<file path="src/rtl/song_sequencer_ctrl_if.sv">
// Handshake/control bundle between the user-control side, the song ROM / note player
// and song_sequencer_ctrl.
//   play, stop, next_song, repeat_en : user controls (debounced)
//   note_done, note_end              : note player finish pulse, ROM end-of-song marker
//   song, note_addr                  : ROM address (upper / lower)
//   new_note, song_done, busy        : player load pulse, end-of-song pulse, activity flag
// The slave modport is the sequencer's view; master is the view of whatever drives it.
// ADDR_W/SONG_W must match the parameters of the attached sequencer.
interface song_sequencer_ctrl_if #(
  parameter int unsigned ADDR_W = 5,
  parameter int unsigned SONG_W = 2
) ();
  logic              play;
  logic              stop;
  logic              next_song;
  logic              repeat_en;
  logic              note_done;
  logic              note_end;
  logic [SONG_W-1:0] song;
  logic [ADDR_W-1:0] note_addr;
  logic              new_note;
  logic              song_done;
  logic              busy;

  modport master (
    output play, stop, next_song, repeat_en, note_done, note_end,
    input  song, note_addr, new_note, song_done, busy
  );

  modport slave (
    input  play, stop, next_song, repeat_en, note_done, note_end,
    output song, note_addr, new_note, song_done, busy
  );
endinterface

</file>
<file path="src/rtl/song_sequencer_ctrl.sv">
// Song sequencer: walks note addresses through a song ROM for 2**SONG_W songs and
// handshakes each note with the note player (new_note / note_done). Supports pause/resume
// with position kept, end-of-song marker and implicit end at the last address, repeat
// mode, stop (rewind) and skip to next song.
// Ports:
//   clk   : system clock, rising edge
//   reset : asynchronous active-low reset
//   bus   : song_sequencer_ctrl_if.slave (controls in, ROM address / player handshake out)
module song_sequencer_ctrl #(
  parameter int unsigned ADDR_W  = 5,
  parameter int unsigned SONG_W  = 2,
  parameter int unsigned ROM_LAT = 1
) (
  input logic                  clk,
  input logic                  reset,
  song_sequencer_ctrl_if.slave bus
);

  localparam int unsigned CntW = (ROM_LAT > 1) ? $clog2(ROM_LAT) : 1;
  localparam logic [CntW-1:0]   FetchLast = CntW'(ROM_LAT - 1);
  localparam logic [ADDR_W-1:0] AddrLast  = '1;

  typedef enum logic [2:0] {StIdle, StFetch, StNewNote, StWait, StPause, StNext} state_e;

  state_e            state_q, state_d;
  logic [ADDR_W-1:0] note_addr_q, note_addr_d;
  logic [SONG_W-1:0] song_q, song_d;
  logic [CntW-1:0]   fetch_cnt_q, fetch_cnt_d;
  logic              done_pend_q, done_pend_d;
  logic              play_d_q, play_d_d;
  logic              song_done_q, song_done_d;
  logic              song_end;
  logic              pend_now;

  always_ff @(posedge clk or negedge reset) begin
    if (!reset) begin
      state_q     <= StIdle;
      note_addr_q <= '0;
      song_q      <= '0;
      fetch_cnt_q <= '0;
      done_pend_q <= 1'b0;
      play_d_q    <= 1'b0;
      song_done_q <= 1'b0;
    end else begin
      state_q     <= state_d;
      note_addr_q <= note_addr_d;
      song_q      <= song_d;
      fetch_cnt_q <= fetch_cnt_d;
      done_pend_q <= done_pend_d;
      play_d_q    <= play_d_d;
      song_done_q <= song_done_d;
    end
  end

  always_comb begin
    state_d     = state_q;
    note_addr_d = note_addr_q;
    song_d      = song_q;
    fetch_cnt_d = '0;  // every entry into FETCH starts the latency count from zero
    done_pend_d = done_pend_q;
    play_d_d    = bus.play;
    song_done_d = 1'b0;
    song_end    = 1'b0;
    // A note_done arriving in the resume cycle itself must not be lost.
    pend_now    = done_pend_q | bus.note_done;

    if (bus.stop) begin
      note_addr_d = '0;
      done_pend_d = 1'b0;
      state_d     = StIdle;
    end else if (bus.next_song) begin
      song_d      = song_q + SONG_W'(1);
      note_addr_d = '0;
      done_pend_d = 1'b0;
      state_d     = (state_q == StIdle || state_q == StPause) ? StIdle : StFetch;
    end else begin
      unique case (state_q)
        StIdle: begin
          if (bus.play && !play_d_q) state_d = StFetch;
        end
        StFetch: begin
          if (fetch_cnt_q == FetchLast) begin
            if (bus.note_end) song_end = 1'b1;
            else              state_d  = StNewNote;
          end else begin
            fetch_cnt_d = fetch_cnt_q + CntW'(1);
          end
        end
        StNewNote: state_d = StWait;
        StWait: begin
          if (!bus.play) begin
            state_d     = StPause;
            done_pend_d = bus.note_done;
          end else if (bus.note_done) begin
            state_d = StNext;
          end
        end
        StPause: begin
          if (bus.play) begin
            state_d     = pend_now ? StNext : StWait;
            done_pend_d = 1'b0;
          end else begin
            done_pend_d = pend_now;
          end
        end
        StNext: begin
          if (note_addr_q == AddrLast) begin
            song_end = 1'b1;
          end else begin
            note_addr_d = note_addr_q + ADDR_W'(1);
            state_d     = StFetch;
          end
        end
        default: state_d = StIdle;
      endcase

      if (song_end) begin
        song_done_d = 1'b1;
        note_addr_d = '0;
        if (bus.repeat_en) begin
          state_d = StFetch;
        end else begin
          song_d  = song_q + SONG_W'(1);
          state_d = StIdle;
        end
      end
    end
  end

  always_comb begin
    bus.song      = song_q;
    bus.note_addr = note_addr_q;
    bus.song_done = song_done_q;
    bus.new_note  = (state_q == StNewNote);
    bus.busy      = (state_q == StFetch) || (state_q == StNewNote) ||
                    (state_q == StWait)  || (state_q == StNext);
  end

endmodule
</file>
<file path="src/flat_wrapper.sv">
// flat-port wrapper written by rule: the top's interface ports become plain ports
module song_sequencer_ctrl_flat 
#(
  parameter int unsigned ADDR_W  = 5,
  parameter int unsigned SONG_W  = 2,
  parameter int unsigned ROM_LAT = 1
)
  (clk, reset, bus_play, bus_stop, bus_next_song, bus_repeat_en, bus_note_done, bus_note_end, bus_song, bus_note_addr, bus_new_note, bus_song_done, bus_busy);
  song_sequencer_ctrl_if #(.ADDR_W(ADDR_W), .SONG_W(SONG_W)) bus_i ();
  input logic clk;
  input logic reset;
  input wire logic [$bits(bus_i.play)-1:0] bus_play;
  input wire logic [$bits(bus_i.stop)-1:0] bus_stop;
  input wire logic [$bits(bus_i.next_song)-1:0] bus_next_song;
  input wire logic [$bits(bus_i.repeat_en)-1:0] bus_repeat_en;
  input wire logic [$bits(bus_i.note_done)-1:0] bus_note_done;
  input wire logic [$bits(bus_i.note_end)-1:0] bus_note_end;
  output wire logic [$bits(bus_i.song)-1:0] bus_song;
  output wire logic [$bits(bus_i.note_addr)-1:0] bus_note_addr;
  output wire logic [$bits(bus_i.new_note)-1:0] bus_new_note;
  output wire logic [$bits(bus_i.song_done)-1:0] bus_song_done;
  output wire logic [$bits(bus_i.busy)-1:0] bus_busy;
  assign bus_i.play = bus_play;
  assign bus_i.stop = bus_stop;
  assign bus_i.next_song = bus_next_song;
  assign bus_i.repeat_en = bus_repeat_en;
  assign bus_i.note_done = bus_note_done;
  assign bus_i.note_end = bus_note_end;
  assign bus_song = bus_i.song;
  assign bus_note_addr = bus_i.note_addr;
  assign bus_new_note = bus_i.new_note;
  assign bus_song_done = bus_i.song_done;
  assign bus_busy = bus_i.busy;
  song_sequencer_ctrl #(.ADDR_W(ADDR_W), .SONG_W(SONG_W), .ROM_LAT(ROM_LAT)) u_core (.clk(clk), .reset(reset), .bus(bus_i));
endmodule
</file>
<file path="config.mk">
export PLATFORM = ihp-sg13g2
export DESIGN_NAME = song_sequencer_ctrl_flat
export DESIGN_NICKNAME = d
export VERILOG_FILES = /design/src/rtl/song_sequencer_ctrl_if.sv /design/src/rtl/song_sequencer_ctrl.sv /design/src/flat_wrapper.sv
export SDC_FILE = /design/constraint.sdc
export NUM_CORES = 1
export LEC_CHECK = 0
export BUFFER_PORTS_ARGS = -buffer_cell sg13g2_buf_1
export CAP_MARGIN = 20
export CORE_AREA = 22 22 85 88
export CTS_CLUSTER_DIAMETER = 80
export DETAILED_ROUTE_END_ITERATION = 7
export DIE_AREA = 0 0 107 110
export GPL_ROUTABILITY_DRIVEN = 0
export PLACE_DENSITY = 0.58
export SYNTH_ARGS = -nofsm -noshare
export SYNTH_HDL_FRONTEND = slang
export SYNTH_SLANG_ARGS = --single-unit
export TNS_END_PERCENT = 30
</file>
<file path="constraint.sdc">
create_clock -name clk -period 3.3 [get_ports clk]
set_clock_uncertainty 0.2 [all_clocks]
set_input_delay 0.165 -clock clk [delete_from_list [all_inputs] [get_ports clk]]
set_output_delay 0.165 -clock clk [all_outputs]
set_load 0.03 [all_outputs]
</file>
==> out/metrics.csv, run 1 <==
stage;metric;value;unit
status;outcome;complete, no violations;
global_routing;antenna violations before repair;0;
floorplanning;tapcell count;0;
worst_setup_path;r2r worst-path depth;6;
logic_synthesis;Compound-Gate Fraction of Synth Area;12.52;%
cts;clock tree buffer depth;2;
placement;hpwl dp;2.043;mm
sta;Total Neg Setup Slack;0;ns
cells_and_area;commonest non-fill, non-tap cell in the layout;buf_1;
power_and_ir_drop;Worst VDD drop;0.001071;V
routing;Routed WL per cell;21.65;µm
logic_synthesis;post-synthesis mux area share;1.279;%
logic_synthesis;Post-Synthesis Cell Area;1419;µm²
logic_synthesis;post-synthesis cell type count;26;
global_routing;first-pass GRT wire length;3.945;mm
cts;clk sinks;13;
routing;Pre-antenna DRT Iters;4;
power_and_ir_drop;Static Leak;157.3;nW
routing;DR vias;655;
sta;Tcrit/Tclk final;38.80;%
routing;initial DRC count;20;
cts;Gates resized, CTS repair;0;
cells_and_area;net count reported at finish;122;
cts;CTS tree;built;
logic_synthesis;XOR/XNOR share of the synthesized area;5.115;%
global_routing;global route total overflow;0;
worst_setup_path;Data arrival, critical path;1.14;ns
sta;Slew @ Worst Pin;0.2247;ns
cells_and_area;FILL cells;273;
cts;CTS clk-pin slew, worst paths;0.07;ns
sta;Final Max Slew Viols;0;
global_routing;largest net degree at the start of global routing;9;
logic_synthesis;Seq/Total Area, Yosys;44.89;%
floorplanning;Die Ht;110;µm
cts;H-tree depth;1;
worst_setup_path;critical-path maximum fanout;8;
sta;Slew headroom;91.04;%
worst_setup_path;startpoint types;input pin;
power_and_ir_drop;Power Total;0.0003397;W
cells_and_area;Area growth, synth to finish;9.847;%
cells_and_area;final core occ;38.57;%
cts;root buf cell;buf_2;
worst_setup_path;Worst R2R End;u_core.done_pend_q;
cts;Clk Latency, worst-skew pair;0.17;ns
logic_synthesis;syn_area_per_cell;15.94;µm²
logic_synthesis;Gate Count Post-Synth;89;
floorplanning;Cell Rows;17;
logic_synthesis;Synth Net Count;97;
routing;DRT Wirelength;2.446;mm
worst_setup_path;Crit Path Class;input pin to flip-flop;
hold_path;worst min-delay path class;input pin to async pin;
routing;Detail Route Antenna Nets;0;
logic_synthesis;simple-gate share of the synthesized area;30.18;%
sta;min cycle time layout;1.280;ns
global_routing;Global Route Usage Sum;3.064;%
floorplanning;starting density of the core;35.11;%
cells_and_area;ratio of cells with drive above 1 in the final layout;8.850;%
routing;Avg Vias per Cell;5.796;
worst_setup_path;RR Startpoint;u_core.state_q[1];
cells_and_area;n_diodes;0;
worst_setup_path;worst reg-to-reg setup slack;2.05;ns
placement;port buffer count;17;
sta;Final setup viols;0;
power_and_ir_drop;power per cell area;218.0;nW/µm²
floorplanning;Ports;18;
logic_synthesis;largest family of logic cells by synthesized area;simple AND/OR/NAND/NOR gates;
worst_setup_path;WP data required;3.16;ns
floorplanning;Die X;107;µm
sta;Final Hold Vio Count;0;
run;maxcap violations;0;
cells_and_area;most frequent cells in the layout;buf_1, nor2_1, dfrbpq_1;
sta;fmax;0.7810;GHz
floorplanning;Die ar.;11770;µm²
routing;# DRC;0;
logic_synthesis;Synth Register Bits;13;
logic_synthesis;Yosys warnings;1;
sta;RSZ-0062 raised after global routing;no;
floorplanning;core area;4041;µm²
cts;TritonCTS buffer count;3;
sta;max-fanout violation count;0;
global_routing;vias in the first global route;674;
worst_setup_path;Critical Path End Type;flip-flop;
## routing by layer
metal / GRT usage, % / up-vias / routed length [µm]
Metal1: - / 360 / -
Metal2: 8.170 / 287 / 1379
Metal3: 4.490 / 8 / 1031
Metal4: 0 / 0 / 35
Metal5: 0 / - / 0
## power by group
part	internal [W]	total (W)	switching, W
combinational	0.0000199	0.0000523	0.0000324
clock	0.0000192	0.0000509	0.0000316
sequential	0.000230	0.000236	0.00000658
## cells in the mapped netlist (all sizes together)
master,n,share of area [%]
and4,1,1.0
and2,2,1.3
inv,1,0.51
a22oi,3,2.3
nor2,14,7.2
dfrbpq,13,45
nand3,3,1.9
nor2b,7,5.0
or2,2,1.3
xnor2,3,3.1
a21oi,9,5.8
nand3b,1,0.90
o21ai,7,4.5
nor4,1,1.5
buf,3,5.5
nor3,2,1.3
nand2,10,5.6
xor2,2,2.0
nand2b,3,2.3
and3,1,0.90
mux2,1,1.3
## state kept, by name, summed over array words and instances (netlist names)
register              cells
u_core.bus.note_addr      5
u_core.bus.song           2
u_core.state_q            3
u_core.play_d_q           1
u_core.bus.song_done      1
u_core.done_pend_q        1
## logic make-up (layout without fill, tap and decap cells)
logic type	Yosys count	in the layout
xor gates and xnor gates	5	5
DFF	13	13
buffers and inverters	4	28
and+or+nand+nor	47	47
muxes	1	1
AOI/OAI and AO/OA	19	19
## stage by stage
stage	cells	cell area [µm²]	hold WS [ns]	worst slack [ns]
floorplan	89	1419	-0.002770	2.138
global placement	107	1493	0.06870	2.083
detailed placement	107	1493	0.07150	2.074
CTS	113	1559	0.06748	2.008
global route	113	1559	0.06715	1.915
finish	113	1559	0.07041	2.020
## final cells by class
type | instances | area [µm²] | share of cell area (%)
Clock inverter | 1 | 5.443 | 0.3492
Sequential cell | 13 | 636.9 | 40.86
Timing Repair Buffer | 23 | 185.1 | 11.87
Clock buffer | 3 | 27.22 | 1.746
Inverter | 1 | 7.258 | 0.4657
Multi-Input combinational cell | 72 | 696.7 | 44.70
## what timing repair did
| action | 4_1_cts | 5_1_grt |
|---|---|---|
| setup buffers | 0 | 0 |
| endpoints found under the hold margin | 2 | 0 |
| hold buffers | 2 | 0 |
## critical path: stages
cell and delay, ns:
dlygate4sd3_1 0.34, buf_1 0.15, nor2b_1 0.18, nand2_1 0.07, o21ai_1 0.09, o21ai_1 0.07
a21oi_1 0.06
## how the worst max path moves through the flow
stage / start / to / slack (ns) / cells after the start
floorplan: u_core.bus.note_addr[3] / u_core.state_q[0] / 2.14 / 5
global placement: u_core.state_q[1] / u_core.done_pend_q / 2.08 / 6
detailed placement: u_core.state_q[1] / u_core.done_pend_q / 2.07 / 6
CTS: bus_play / u_core.state_q[1] / 2.01 / 7
global route: bus_play / u_core.state_q[1] / 1.91 / 7
finish: bus_play / u_core.state_q[1] / 2.02 / 7
(Power assumes the default switching activity.)
==> inputs of run 2 (changes only) <==
PLACE_DENSITY = 0.6   (was 0.58)
clock period = 1.07 ns   (was 3.3 ns; I/O delays follow)
==> out/metrics.csv, run 2 (synthesis results as in run 1) <==
stage;metric;value;unit
power_and_ir_drop;Worst VDD drop;0.007789;V
cts;TritonCTS buffer count;3;
routing;# DRC;0;
routing;DRT Wirelength;2.801;mm
global_routing;largest net degree at the start of global routing;9;
power_and_ir_drop;cell-internal power;0.0008552;W
status;failing checks;setup timing;
sta;Slew @ Worst Pin;0.2056;ns
global_routing;GR Util Metal3;4.968;%
worst_setup_path;CP Buf/Inv Count;0;
power_and_ir_drop;sequential share of power;67.6;%
routing;Routed WL per cell;20.90;µm
routing;Avg Vias per Cell;5.493;
sta;Total Neg Setup Slack;-0.1231;ns
power_and_ir_drop;clock network power share;14.2;%
placement;pre-CTS WS;-0.04061;ns
worst_setup_path;Critical Path End Type;flip-flop;
routing;Detail Route Antenna Nets;0;
worst_setup_path;startpoint types;flip-flop;
worst_setup_path;WP data required;0.91;ns
global_routing;GR Util Metal4;0;%
global_routing;vias in the first global route;771;
floorplanning;Die Ht;110;µm
global_routing;GR Util Metal2;9.600;%
cts;clk sinks;13;
run;maxcap violations;0;
placement;hpwl dp;2.193;mm
worst_setup_path;CP delay by family, top;simple AND/OR/NAND/NOR gates;
cells_and_area;final core occ;46.07;%
global_routing;global route total overflow;0;
cts;CTS clk-pin slew, worst paths;0.07;ns
power_and_ir_drop;power share of the combinational group;18.2;%
cells_and_area;net count reported at finish;143;
cts;CTS tree;built;
sta;Final Max Slew Viols;0;
cells_and_area;most frequent cells in the layout;buf_1, nor2_1, buf_2;
cells_and_area;Area growth, synth to finish;31.20;%
hold_path;worst min-delay path class;input pin to async pin;
cts;root buf cell;buf_2;
worst_setup_path;Crit Path Class;flip-flop to flip-flop;
sta;Tcrit/Tclk final;103.0;%
global_routing;antenna violations before repair;0;
worst_setup_path;Max stage delay on crit path;0.20;ns
placement;Post-Place Cells;123;
cells_and_area;max reg flops;5;
worst_setup_path;worst-path cell chain;and4_1 > a22oi_1 > nand2b_2 > and2_1 > nor4_2;
routing;Pre-antenna DRT Iters;4;
floorplanning;starting density of the core;35.11;%
sta;Final Hold Vio Count;0;
worst_setup_path;Data arrival, critical path;0.95;ns
cts;Clk Latency, worst-skew pair;0.17;ns
cells_and_area;final cell count without fillers;134;
cts;H-tree depth;1;
floorplanning;Cell Rows;17;
power_and_ir_drop;Net Sw Power;0.0002227;W
sta;RSZ-0062 raised after global routing;yes;
sta;max-fanout violation count;0;
cts;clock tree buffer depth;2;
routing;initial DRC count;36;
sta;Slew headroom;91.80;%
global_routing;first-pass GRT wire length;4.593;mm
global_routing;Global Route Usage Sum;3.513;%
floorplanning;Die X;107;µm
power_and_ir_drop;Switching Share;20.66;%
sta;Final setup viols;7;
status;outcome;finished, violations left;
placement;port buffer count;17;
floorplanning;core area;4041;µm²
sta;min cycle time layout;1.102;ns
sta;setup ws final;-0.03242;ns
sta;fmax;0.9071;GHz
floorplanning;Die ar.;11770;µm²
worst_setup_path;critical-path maximum fanout;4;
power_and_ir_drop;Static Leak;143.0;nW
floorplanning;tapcell count;0;
worst_setup_path;slowest library cell on the worst path;dfrbpq_2;
cells_and_area;commonest non-fill, non-tap cell in the layout;buf_1;
power_and_ir_drop;power per cell area;579.1;nW/µm²
floorplanning;Ports;18;
cells_and_area;ratio of cells with drive above 1 in the final layout;26.87;%
routing;DR vias;736;
global_routing;GRT Max-Usage Layer;Metal2;
cells_and_area;n_diodes;0;
## run 2: per-stage QoR
stage / power, W / instance area, µm² / hold WS, ns
after global routing: 0.001124 / 1862 / 0.02572
final: 0.001078 / 1862 / 0.01470
after detailed placement: 0.0009180 / 1638 / 0.02647
after CTS: 0.001082 / 1798 / 0.01313
after floorplan: 0.0008548 / 1428 / -0.1143
after global placement: 0.0009159 / 1638 / 0.02131
## run 2: cell type report
| type | instances | area [µm²] |
|---|---|---|
| clock buffer | 3 | 27.22 |
| inverter | 1 | 7.258 |
| sequential | 13 | 649.6 |
| multi-input combinational | 72 | 742.1 |
| clock inverter | 1 | 5.443 |
| timing repair buffer | 44 | 430.0 |
| fill | 254 | 2179 |
## run 2: worst reg2reg max path: cells and delay by family (launching register included)
kind               cells  stage delay, ns
AOI/OAI and AO/OA      1            0.08
and+or+nand+nor        4            0.49
DFF                    1            0.20
## run 2: path summary, 6_finish.rpt
| path | slack [ns] | end | from | cells after the start |
|---|---|---|---|---|
| setup reg to reg | -0.03 | u_core.state_q[0] | u_core.bus.note_addr[3] | 5 |
| setup / recovery | -0.03 | u_core.state_q[0] | u_core.bus.note_addr[3] | 5 |
| hold reg to reg | 0.09 | u_core.bus.song[1] | u_core.bus.song[1] | 1 |
| max in group asynchronous | 0.53 | u_core.bus.song[0] | reset | 2 |
| min in group clk | 0.02 | u_core.bus.song[0] | bus_stop | 4 |
| hold / removal | 0.01 | u_core.state_q[1] | reset | 1 |
## run 2: metal layers
layer   up-vias  wire [µm]
Metal5        -          0
Metal4        0         65
Metal3       15       1048
Metal2      318       1686
Metal1      403          -
## run 2: repair_timing
item | 4_1_cts | 5_1_grt
resized for setup | 10 | 11
hold buffers | 6 | 0
endpoints found under the setup margin | 11 | 13
pin swaps | 5 | 4
setup buffers | 1 | 0
endpoints found under the hold margin | 9 | 0
## run 2: power by group through the flow
stage / clock network [W] / logic (W) / registers, W
after floorplan: 0 / 0.0000774 / 0.000777
after global placement: 0 / 0.000174 / 0.000742
after detailed placement: 0 / 0.000174 / 0.000744
after CTS: 0.000162 / 0.000191 / 0.000729
after global routing: 0.000179 / 0.000215 / 0.000730
final: 0.000154 / 0.000196 / 0.000729
==> inputs of run 3 (changes only) <==
CELL_PAD_IN_SITES_DETAIL_PLACEMENT = 1   (was unset)
CELL_PAD_IN_SITES_GLOBAL_PLACEMENT = 2   (was unset)
CORE_AREA = unset   (was 22 22 85 88)
CORE_UTILIZATION = 31   (was unset)
DIE_AREA = unset   (was 0 0 107 110)
PLACE_DENSITY = 0.76   (was 0.6)
TNS_END_PERCENT = unset   (was 30)
==> out/metrics.csv, run 3 (synthesis results as in run 1) <==
stage;metric;value;unit
status;outcome;finished, violations left;
status;failing checks;hold timing, setup timing;
floorplanning;core area;4318;µm²
sta;Total Neg Setup Slack;-0.3194;ns
global_routing;Global Route Usage Sum;4.197;%
cts;clk sinks;13;
power_and_ir_drop;Net Sw Power;0.0002325;W
cells_and_area;Area growth, synth to finish;28.77;%
power_and_ir_drop;power share of the combinational group;18.0;%
routing;Detail Route Antenna Nets;0;
sta;Slew headroom;89.66;%
sta;Worst Hold Slack;-0.0006149;ns
worst_setup_path;critical-path maximum fanout;4;
power_and_ir_drop;Power Total;0.001086;W
routing;WL Metal2;1.911;mm
worst_setup_path;Crit path depth;6;
worst_setup_path;CP delay by family, top;simple AND/OR/NAND/NOR gates;
cts;CTS tree;built;
worst_setup_path;crit path from;u_core.state_q[2];
routing;uppermost layer routed;Metal3;
power_and_ir_drop;Switching Share;21.41;%
worst_setup_path;crit path to;u_core.bus.note_addr[4];
worst_setup_path;CP Buf/Inv Count;2;
routing;routed wl Metal3;1.102;mm
global_routing;largest net degree at the start of global routing;9;
cells_and_area;ratio of cells with drive above 1 in the final layout;26.52;%
worst_setup_path;slowest library cell on the worst path;dfrbpq_2;
cts;Clk Latency, worst-skew pair;0.17;ns
routing;Routed WL per cell;22.83;µm
cells_and_area;FILL cells;328;
cts;H-tree depth;1;
power_and_ir_drop;sequential share of power;67.2;%
cells_and_area;max reg flops;5;
worst_setup_path;Critical Path End Type;flip-flop;
sta;min cycle time layout;1.127;ns
global_routing;vias in the first global route;828;
global_routing;antenna violations before repair;0;
sta;RSZ-0062 raised after global routing;yes;
placement;Post-Place Cells;122;
worst_setup_path;Crit Path Class;flip-flop to flip-flop;
floorplanning;Die ar.;10540;µm²
placement;port buffer count;17;
cells_and_area;commonest non-fill, non-tap cell in the layout;buf_1;
worst_setup_path;WP data required;0.92;ns
cts;TritonCTS buffer count;3;
floorplanning;starting density of the core;32.86;%
floorplanning;Ports;18;
floorplanning;Cell Rows;17;
sta;Slew @ Worst Pin;0.2592;ns
floorplanning;Die Ht;102.7;µm
routing;initial DRC count;14;
cells_and_area;final cell count without fillers;132;
routing;Avg Vias per Cell;5.508;
cts;CTS clk-pin slew, worst paths;0.07;ns
sta;Tcrit/Tclk final;105.3;%
run;maxcap violations;0;
cells_and_area;Post-Layout Inst Area;1827;µm²
worst_setup_path;startpoint types;flip-flop;
global_routing;global route total overflow;0;
worst_setup_path;RR Startpoint;u_core.state_q[2];
worst_setup_path;Max stage delay on crit path;0.21;ns
sta;fmax;0.8876;GHz
power_and_ir_drop;cell-internal power;0.0008536;W
cts;root buf cell;buf_2;
routing;WL Metal4;0;µm
sta;Final Max Slew Viols;0;
cts;clock tree buffer depth;2;
floorplanning;tapcell count;0;
power_and_ir_drop;Static Leak;149.4;nW
worst_setup_path;Data arrival, critical path;0.98;ns
global_routing;first-pass GRT wire length;4.939;mm
cells_and_area;most frequent cells in the layout;buf_1, nor2_1, dfrbpq_2;
sta;Final setup viols;8;
cells_and_area;n_diodes;0;
worst_setup_path;worst reg-to-reg setup slack;-0.06;ns
power_and_ir_drop;Worst VDD drop;0.003982;V
placement;hpwl dp;2.252;mm
floorplanning;Die X;102.7;µm
routing;Pre-antenna DRT Iters;4;
sta;setup ws final;-0.05664;ns
routing;# DRC;0;
power_and_ir_drop;clock network power share;14.8;%
sta;max-fanout violation count;0;
cells_and_area;net count reported at finish;141;
routing;DRT Wirelength;3.014;mm
routing;DR vias;727;
placement;Area after DPL;1635;µm²
worst_setup_path;Worst R2R End;u_core.bus.note_addr[4];
power_and_ir_drop;power per cell area;594.5;nW/µm²
hold_path;worst min-delay path class;input pin to flip-flop;
worst_setup_path;r2r worst-path depth;6;
worst_setup_path;worst-path cell chain;buf_2 > inv_2 > a22oi_1 > nand2b_2 > nand2_1 > nor2_1;
sta;Final Hold Vio Count;1;
==> run 3: cell types whose count changed in the layout (fill, tap and decap cells not counted), sizes merged <==
cell	change
dlygate4sd3	-2
==> run 3: metrics by stage <==
step	worst slack [ns]	util (%)	hold slack, ns
floorplan	-0.02010	-	-0.1143
global placement	-0.03044	37.86	0.0006907
detailed placement	-0.05132	37.86	0.0008015
CTS	-0.04783	40.59	-0.003875
global route	-0.1310	42.31	0.01057
finish	-0.05664	42.31	-0.0006149
==> run 3: what timing repair did <==
action | 4_1_cts | 5_1_grt
hold buffers | 4 | 0
pin swaps | 3 | 4
endpoints found under the setup margin | 12 | 13
hold endpoints to repair | 7 | 0
resized for setup | 8 | 12
setup buffers | 0 | 2
==> run 3: power groups by stage <==
stage	clock, W	sequential [W]	combinational (W)
4_1_cts	0.000164	0.000729	0.000189
6_report	0.000161	0.000730	0.000196
5_1_grt	0.000182	0.000732	0.000216
3_5_place_dp	0	0.000743	0.000176
3_3_place_gp	0	0.000743	0.000175
2_1_floorplan	0	0.000777	0.0000774
==> run 3: how the worst min path moves through the flow <==
stage,start,end,slack (ns),cells after the start
global route,bus_note_done,u_core.state_q[1],0.01,4
detailed placement,bus_play,u_core.play_d_q,0.0008,1
floorplan,bus_play,u_core.play_d_q,-0.11,0
CTS,bus_note_done,u_core.state_q[1],-0.004,4
finish,bus_next_song,u_core.bus.note_addr[3],-0.0006,4
global placement,bus_play,u_core.play_d_q,0.0007,1
==> run 3: worst reg2reg max path, stage delays in order, from the launching register on <==
cell and delay, ns:
dfrbpq_2 0.21, buf_2 0.08, inv_2 0.03, a22oi_1 0.12
nand2b_2 0.15, nand2_1 0.13, nor2_1 0.09
==> run 3: cell type report <==
| cell class | instances | area [µm²] | area share, % |
|---|---|---|---|
| Multi-Input combinational cell | 72 | 733.0 | 40.12 |
| Sequential cell | 13 | 651.4 | 35.65 |
| Timing Repair Buffer | 42 | 402.8 | 22.05 |
| Clock buffer | 3 | 27.22 | 1.490 |
| Inverter | 1 | 7.258 | 0.3972 |
| Clock inverter | 1 | 5.443 | 0.2979 |
==> run 3: layer usage <==
layer,global-route usage (%),vias to the layer above
Metal1,-,399
Metal2,11.60,328
Metal3,5.969,0
Metal4,0,0
Metal5,0,-
